[config.mk]
export PLATFORM = asap7
export DESIGN_NAME = bus_xfer_ctrl
export DESIGN_NICKNAME = d
export VERILOG_FILES = /design/src/rtl/bus_xfer_ctrl.sv
export SDC_FILE = /design/constraint.sdc
export NUM_CORES = 1
export LEC_CHECK = 0
export ABC_AREA = 1
export ABC_CLOCK_PERIOD_IN_PS = 220
export BUFFER_PORTS_ARGS = -buffer_cell BUFx2_ASAP7_75t_R
export CAP_MARGIN = 20
export CORE_ASPECT_RATIO = 2
export CORE_UTILIZATION = 40
export CORNER = TC
export DETAILED_ROUTE_END_ITERATION = 10
export PLACE_DENSITY = 0.7
export SYNTH_ARGS = -nofsm -noshare
export SYNTH_HDL_FRONTEND = slang
export SYNTH_SLANG_ARGS = --single-unit
[constraint.sdc]
# times in ps, capacitances in fF
create_clock -name clk -period 220 [get_ports clk]
set_clock_uncertainty 10 [all_clocks]
set_input_delay 0 -clock clk [delete_from_list [all_inputs] [get_ports clk]]
set_output_delay 0 -clock clk [all_outputs]
set_load 1 [all_outputs]
[src/rtl/bus_xfer_ctrl.sv]
// bus_xfer_ctrl
// Control-and-receive end of a shared tri-state bus.
// Accepts (source, destination) transfer requests and enables exactly one
// source driver at a time. The resolved bus is sampled after one settle
// cycle into a bank of destination registers. A turnaround cycle with all
// enables low is inserted before the next transfer can start.
//
// Ports
//   clk        rising-edge clock
//   rst_n      asynchronous active-low reset
//   req_valid  transfer request present
//   req_src    index of the driver to enable
//   req_dst    index of the destination register
//   req_ready  controller can accept a request (IDLE)
//   src_en     registered one-hot-or-zero driver enables
//   bus_in     resolved shared bus value
//   rd_sel     destination register read select
//   rd_data    combinational read of dst_reg[rd_sel]; 0 when out of range
//   done       one-cycle pulse after the destination register is written
//   err        one-cycle pulse after a request with an out-of-range index
module bus_xfer_ctrl #(
  parameter int unsigned WIDTH   = 4,
  parameter int unsigned NUM_SRC = 4,
  parameter int unsigned NUM_DST = 4
) (
  input  logic                       clk,
  input  logic                       rst_n,
  input  logic                       req_valid,
  input  logic [$clog2(NUM_SRC)-1:0] req_src,
  input  logic [$clog2(NUM_DST)-1:0] req_dst,
  output logic                       req_ready,
  output logic [NUM_SRC-1:0]         src_en,
  input  logic [WIDTH-1:0]           bus_in,
  input  logic [$clog2(NUM_DST)-1:0] rd_sel,
  output logic [WIDTH-1:0]           rd_data,
  output logic                       done,
  output logic                       err
);

  localparam int unsigned SW = $clog2(NUM_SRC);
  localparam int unsigned DW = $clog2(NUM_DST);

  typedef enum logic [1:0] {
    IDLE  = 2'd0,
    DRIVE = 2'd1,
    LATCH = 2'd2,
    GAP   = 2'd3
  } state_e;

  state_e             state_q, state_d;
  logic [SW-1:0]      sel_src_q, sel_src_d;
  logic [DW-1:0]      sel_dst_q, sel_dst_d;
  logic [NUM_SRC-1:0] src_en_q, src_en_d;
  logic               err_q, err_d;
  logic [WIDTH-1:0]   dst_q [NUM_DST];

  logic               src_ok;
  logic               dst_ok;
  logic [NUM_SRC-1:0] req_onehot;

  // Index range checks matter only when NUM_SRC/NUM_DST are not powers of two.
  assign src_ok = (32'(req_src) < NUM_SRC);
  assign dst_ok = (32'(req_dst) < NUM_DST);

  always_comb begin
    req_onehot = '0;
    for (int unsigned i = 0; i < NUM_SRC; i++) begin
      if (req_src == SW'(i)) req_onehot[i] = 1'b1;
    end
  end

  always_comb begin
    state_d   = state_q;
    sel_src_d = sel_src_q;
    sel_dst_d = sel_dst_q;
    src_en_d  = src_en_q;
    err_d     = 1'b0;
    case (state_q)
      IDLE: begin
        src_en_d = '0;
        if (req_valid) begin
          sel_src_d = req_src;
          sel_dst_d = req_dst;
          if (src_ok && dst_ok) begin
            state_d  = DRIVE;
            src_en_d = req_onehot;
          end else begin
            err_d = 1'b1;
          end
        end
      end
      DRIVE: state_d = LATCH;
      LATCH: begin
        src_en_d = '0;
        state_d  = GAP;
      end
      GAP: begin
        src_en_d = '0;
        state_d  = IDLE;
      end
      default: begin
        src_en_d = '0;
        state_d  = IDLE;
      end
    endcase
  end

  always_ff @(posedge clk or negedge rst_n) begin
    if (!rst_n) begin
      state_q   <= IDLE;
      sel_src_q <= '0;
      sel_dst_q <= '0;
      src_en_q  <= '0;
      err_q     <= 1'b0;
    end else begin
      state_q   <= state_d;
      sel_src_q <= sel_src_d;
      sel_dst_q <= sel_dst_d;
      src_en_q  <= src_en_d;
      err_q     <= err_d;
    end
  end

  // The bus is captured at the end of LATCH, after a full settle cycle in DRIVE.
  always_ff @(posedge clk or negedge rst_n) begin
    if (!rst_n) begin
      for (int unsigned i = 0; i < NUM_DST; i++) dst_q[i] <= '0;
    end else if (state_q == LATCH) begin
      for (int unsigned i = 0; i < NUM_DST; i++) begin
        if (sel_dst_q == DW'(i)) dst_q[i] <= bus_in;
      end
    end
  end

  always_comb begin
    rd_data = '0;
    for (int unsigned i = 0; i < NUM_DST; i++) begin
      if (rd_sel == DW'(i)) rd_data = dst_q[i];
    end
  end

  assign req_ready = (state_q == IDLE);
  assign done      = (state_q == GAP);
  assign err       = err_q;
  assign src_en    = src_en_q;

endmodule

==> run metrics, run 1 <==
dpl cells=280; Tot Pwr=730.3 uW; Final Hold Viols=0; Num CTS Buffers=3; Worst path depth=5; wire length on M4=24 um; Adder-Cell Fraction of Synth Area=0%; Reg-to-Reg Start=sel_dst_q[0]; Worst Setup SP=sel_dst_q[0]; crit-path cells=BUFx6f, NOR2x2, INVx2, OR3x1, NAND2x2; Final setup viols=0; Rows=38; PwrDens=24,300 nW/um2; clk sinks=24; CP startpoint kind=register; PortBufs=22; Post-Syn Area=22.50 um2; TritonCTS clock tree=built; Setup TNS=0 ps; grt M2 use=10.09%; CP max-delay cell=DFFASRHQNx1; DRT M2 WL=121 um; register area share after synthesis=40.44%; XOR/XNOR share of the synthesized area=0%; unrepaired setup endpoints after global routing=no; Max Fclk=4.656 GHz; status=complete, no violations; Layout fillers=299; area of the core=53.74 um2; remaining antenna violation count=0; main combinational cell family by area after synthesis=simple AND/OR/NAND/NOR gates; GR peak layer=M3; share of cells above drive strength 1=39.51%; ranking of synthesized cells by area=DFFASRHQNx1, NAND2x2, NAND2x1; clock-pin slew on the worst setup and hold paths=39 ps; wire length on M3=258 um; hold_ws=3.197 ps; fin util=55.91%; vias in the first global route=1,647; DR iter-0 viols=18; sw frac=44.66%; most common cell after layout, fill and taps aside=BUFx2; Pint=404.1 uW; CP Buf/Inv Count=2; warnings from Yosys=1; largest net degree at the start of global routing=25; NetSw=326.1 uW; largest fanout on the critical path=5; Top delay family on crit path=flip-flops; CTS Buffer Depth=2; most frequent cells in the layout=BUFx2, INVx1, DFFASRHQNx1, TIEHIx1, NAND2x1; required time of the critical path=245 ps; Compound-Gate Fraction of Synth Area=17.30%; Die H=12.60 um; final worst path period need=214.8 ps; gp weighted congestion=0.5528; post-synthesis simple-gate area fraction=29.81%; first-pass GRT wire length=716 um; clock share of power=7.0%; leakage=18.68 nW; die area=92.03 um2; grt ovf=0; slew margin rel.=66.57%; Die X=7.302 um; Cell variety after synth=27; I/O pin count=24; wire length per cell=1.320 um; root buffer cell=BUFx2; M3 usage=14.89%; final count of pins violating max slew=0; Cell Area, Placed=26.99 um2; Setup WS post-layout=5.236 ps; Worst-Skew Late Latency=50 ps; Synth Register Bits=24; Setup Slack @ Placement=9.467 ps; CP Capture Type=register; Reg power frac=33.1%; Area Growth Syn to Fin=33.57%; Worst Hold Depth=5; Slew @ Worst Pin=107.0 ps; Vias/cell=4.818; vias after detailed routing=1,537; nets=258; all-layer global routing usage=6.168%; post-route cell area=30.05 um2; Register-to-Register Path Depth=5; Routed WL=421 um; worst hold path type=in -> reg; Peak VDD IR=7.225 mV; Synth area leader=DFFASRHQNx1; combinational fraction of design power=59.9%; Final Instance Count excl. Fillers=319; residual DRC count=0; worst stage delay on the critical path=84 ps; Diodes inserted=0; fin crit share=97.62%; MaxCap Viol Count=0; Post-Synthesis Cells=159; crit path kind=reg -> reg; M4 Track Usage GR=1.594%; Synth top area share=40.44%; arrival time at the worst endpoint=239 ps; Pre-antenna DRT Iters=2; syn avg cell area=0.1415 um2; DP HPWL=336.3 um; Initial Util=41.86%; Max H-tree Level=1; Hold Crit Start=req_valid
worst paths after layout:
path	to	slack, ps
worst min-delay path	src_en[1]	3
worst min register to register	src_en[0]	46
min in group asynchronous	dst_q[8]	9
worst max-delay path	dst_q[2]	5
max in group asynchronous	dst_q[6]	160
worst max register to register	dst_q[2]	5
cell families (layout without fill, tap and decap cells):
kind of cell / after synthesis / after routing
flops: 24 / 24
buf+inv: 40 / 101
compound gates: 33 / 33
simple gates: 60 / 60
other cells: 2 / 25
cell usage after synthesis (all sizes together):
master and n:
AND3 3, INV 34, OAI22 2, NAND2 23, TIELO 1, NOR2 11
OR3 10, BUF 6, AND2 2, OA21 1, OAI21 8, AO21 8
DFFASRHQN 24, NOR3 6, AOI21 10, TIEHI 1, NAND3 5, AOI22 4
power by group through the flow:
stage	clock network [mW]	registers, mW	logic [mW]
2_1_floorplan	0	0.242	0.365
3_3_place_gp	0	0.247	0.402
3_5_place_dp	0	0.248	0.404
6_report	0.0512	0.242	0.438
4_1_cts	0.0523	0.243	0.418
5_1_grt	0.0555	0.246	0.459
worst min-delay path, stage by stage:
cell and delay (ps):
BUFx2 15, BUFx2 18, AND3x1 28, INVx2 14, OAI22x1 10
layer usage:
| layer | vias to the layer above | share of wire (%) |
|---|---|---|
| M6 | 0 | 0 |
| M1 | 640 | - |
| M7 | - | 0 |
| M3 | 57 | 61 |
| M4 | 14 | 5.7 |
| M2 | 826 | 29 |
| M5 | 0 | 4.0 |
final cells by class:
class	instances	area (um2)	area share, %
well taps	76	2.216	7.375
inverters	34	1.735	5.774
repair buffers	64	5.030	16.74
flip-flops and latches	24	9.098	30.28
multi-input cells	93	10.66	35.47
clock buffers	3	0.2187	0.7278
tie cells	25	1.094	3.639
sequential cells by signal, summed over array words and instances, names as in the netlist:
| register | flops |
|---|---|
| dst_q | 16 |
| src_en | 4 |
| sel_dst_q | 2 |
| state_q | 2 |
repair_timing:
action / in CTS / in global routing
gates resized for setup: 0 / 1
hold endpoints to repair: 47 / 0
setup buffers: 0 / 3
hold buffers: 33 / 0
setup endpoints to repair: 0 / 5
(Power assumes the default switching activity.)
==> run 2, diff against run 1 <==
--- a/config.mk
+++ b/config.mk
@@ -14,6 +14,7 @@
 export CORNER = TC
 export DETAILED_ROUTE_END_ITERATION = 10
 export PLACE_DENSITY = 0.7
+export REMOVE_ABC_BUFFERS = 1
 export SYNTH_ARGS = -nofsm -noshare
 export SYNTH_HDL_FRONTEND = slang
 export SYNTH_SLANG_ARGS = --single-unit
==> run 2 against run 1 <==
Via count grew 1.7%. Flip-flop and latch count did not move. Core utilization rose by 0.79 points. First-iteration DRC count down 5.6%. Combinational power grew 4%. Sequential power about the same. Total power up 2.9%. Fmax down 1.6%. Non-clock buffer count rose by 2. Clock power rose by 11%. Largest cell class unchanged. Critical path type unchanged. Cell count is 0.94% higher.
==> run metrics, run 2 (synthesis gave the netlist of run 1 again) <==
status=complete, no violations; Slew @ Worst Pin=109.6 ps; Final setup viols=0; DP HPWL=347.1 um; M3 usage=15.12%; root buffer cell=BUFx2; Pint=419.9 uW; Initial Util=41.86%; share of cells above drive strength 1=40.24%; Die X=7.302 um; gp weighted congestion=0.5378; nets=260; MaxCap Viol Count=0; slew margin rel.=65.74%; Worst Setup SP=state_q[1]; PortBufs=22; DR iter-0 viols=17; Peak VDD IR=6.921 mV; Pre-antenna DRT Iters=2; Largest Register=dst_q; clk sinks=24; Setup TNS=0 ps; Die H=12.60 um; Reg power frac=32.0%; Largest register FFs=16; hold_ws=4.113 ps; die area=92.03 um2; most frequent cells in the layout=BUFx2, INVx1, DFFASRHQNx1, TIEHIx1, NAND2x1; fin util=56.70%; Hold Crit Start=req_valid; final count of pins violating max slew=0; most common cell after layout, fill and taps aside=BUFx2; Tot Pwr=751.2 uW; Layout fillers=281; arrival time at the worst endpoint=242 ps; grt ovf=0; Final Instance Count excl. Fillers=322; dpl cells=282; Routed WL=426 um; clock share of power=7.6%; Worst-Skew Late Latency=51 ps; residual DRC count=0; clock-pin slew on the worst setup and hold paths=43 ps; CP Capture Type=register; worst hold path type=in -> reg; CP startpoint kind=register; Final Hold Viols=0; combinational fraction of design power=60.4%; unrepaired setup endpoints after global routing=yes; Area Growth Syn to Fin=35.45%; leakage=19.25 nW; PwrDens=24,650 nW/um2; Rows=38; vias in the first global route=1,637; CTS Buffer Depth=2; fin crit share=99.24%; Max H-tree Level=1; Diodes inserted=0; remaining antenna violation count=0; Vias/cell=4.854; all-layer global routing usage=6.096%; grt M2 use=9.662%; NetSw=331.3 uW; wire length per cell=1.323 um; final worst path period need=218.3 ps; required time of the critical path=244 ps; GR peak layer=M3; area of the core=53.74 um2; largest fanout on the critical path=8; crit path kind=reg -> reg; largest net degree at the start of global routing=25; first-pass GRT wire length=719 um; vias after detailed routing=1,563; Reg-to-Reg Start=state_q[1]; Num CTS Buffers=3; Max Fclk=4.580 GHz; TritonCTS clock tree=built; I/O pin count=24; sw frac=44.11%; M4 Track Usage GR=1.875%
## run 2: cell count changes in the layout (fill, tap and decap cells not counted), sizes merged
cell	delta
INV	+1
BUF	+2
## run 2: timing repair
action | CTS | global route
setup buffers | 0 | 3
endpoints found under the hold margin | 47 | 0
gates cloned | 0 | 0
setup endpoints to repair | 1 | 10
hold buffers | 34 | 0
resized for setup | 0 | 3
pin swaps | 0 | 1
## run 2: metal layers
metal | wire, um | share of wire, % | vias to the layer above
M4 | 26 | 6.1 | 19
M1 | - | - | 645
M7 | 0 | 0 | -
M2 | 119 | 28 | 836
M5 | 15 | 3.5 | 0
M3 | 265 | 62 | 63
M6 | 0 | 0 | 0
## run 2: cell type report
class / count / area [um2] / area share (%)
tie cells: 25 / 1.094 / 3.589
multi-input cells: 93 / 10.66 / 34.98
repair buffers: 66 / 5.380 / 17.66
inverters: 34 / 1.735 / 5.694
clock inverters: 1 / 0.07290 / 0.2392
clock buffers: 3 / 0.2187 / 0.7177
well taps: 76 / 2.216 / 7.273
flip-flops and latches: 24 / 9.098 / 29.86
## run 2: critical path: stages, from the launching register on
cell and delay [ps]:
DFFASRHQNx1 67, BUFx6f 25, INVx8 9, BUFx12f 17
NAND3x2 28, NOR3x1 28, NOR2x1 13
## run 2: metrics by stage
step / setup WS (ps) / area (um2)
finish: 1.671 / 30.47
global route: -7.914 / 30.47
CTS: 2.730 / 29.96
detailed placement: 8.928 / 27.28
global placement: 12.50 / 27.28
floorplan: -27.40 / 22.53
## run 2: power groups by stage
stage          logic, mW  registers, mW  clock network (mW)
2_1_floorplan      0.285          0.278                   0
3_5_place_dp       0.423          0.247                   0
4_1_cts            0.431          0.242              0.0569
6_report           0.454          0.241              0.0568
5_1_grt            0.478          0.244              0.0606
3_3_place_gp       0.420          0.245                   0
## run 2: path summary, 6_finish.rpt
| check | to | slack, ps | cells past startpoint |
|---|---|---|---|
| min in group asynchronous | state_q[0] | 7 | 5 |
| setup reg to reg | dst_q[14] | 2 | 6 |
| hold / removal | sel_dst_q[0] | 4 | 4 |
| hold reg to reg | src_en[0] | 46 | 1 |
| setup / recovery | dst_q[14] | 2 | 6 |
| max in group asynchronous | src_en[3] | 160 | 5 |
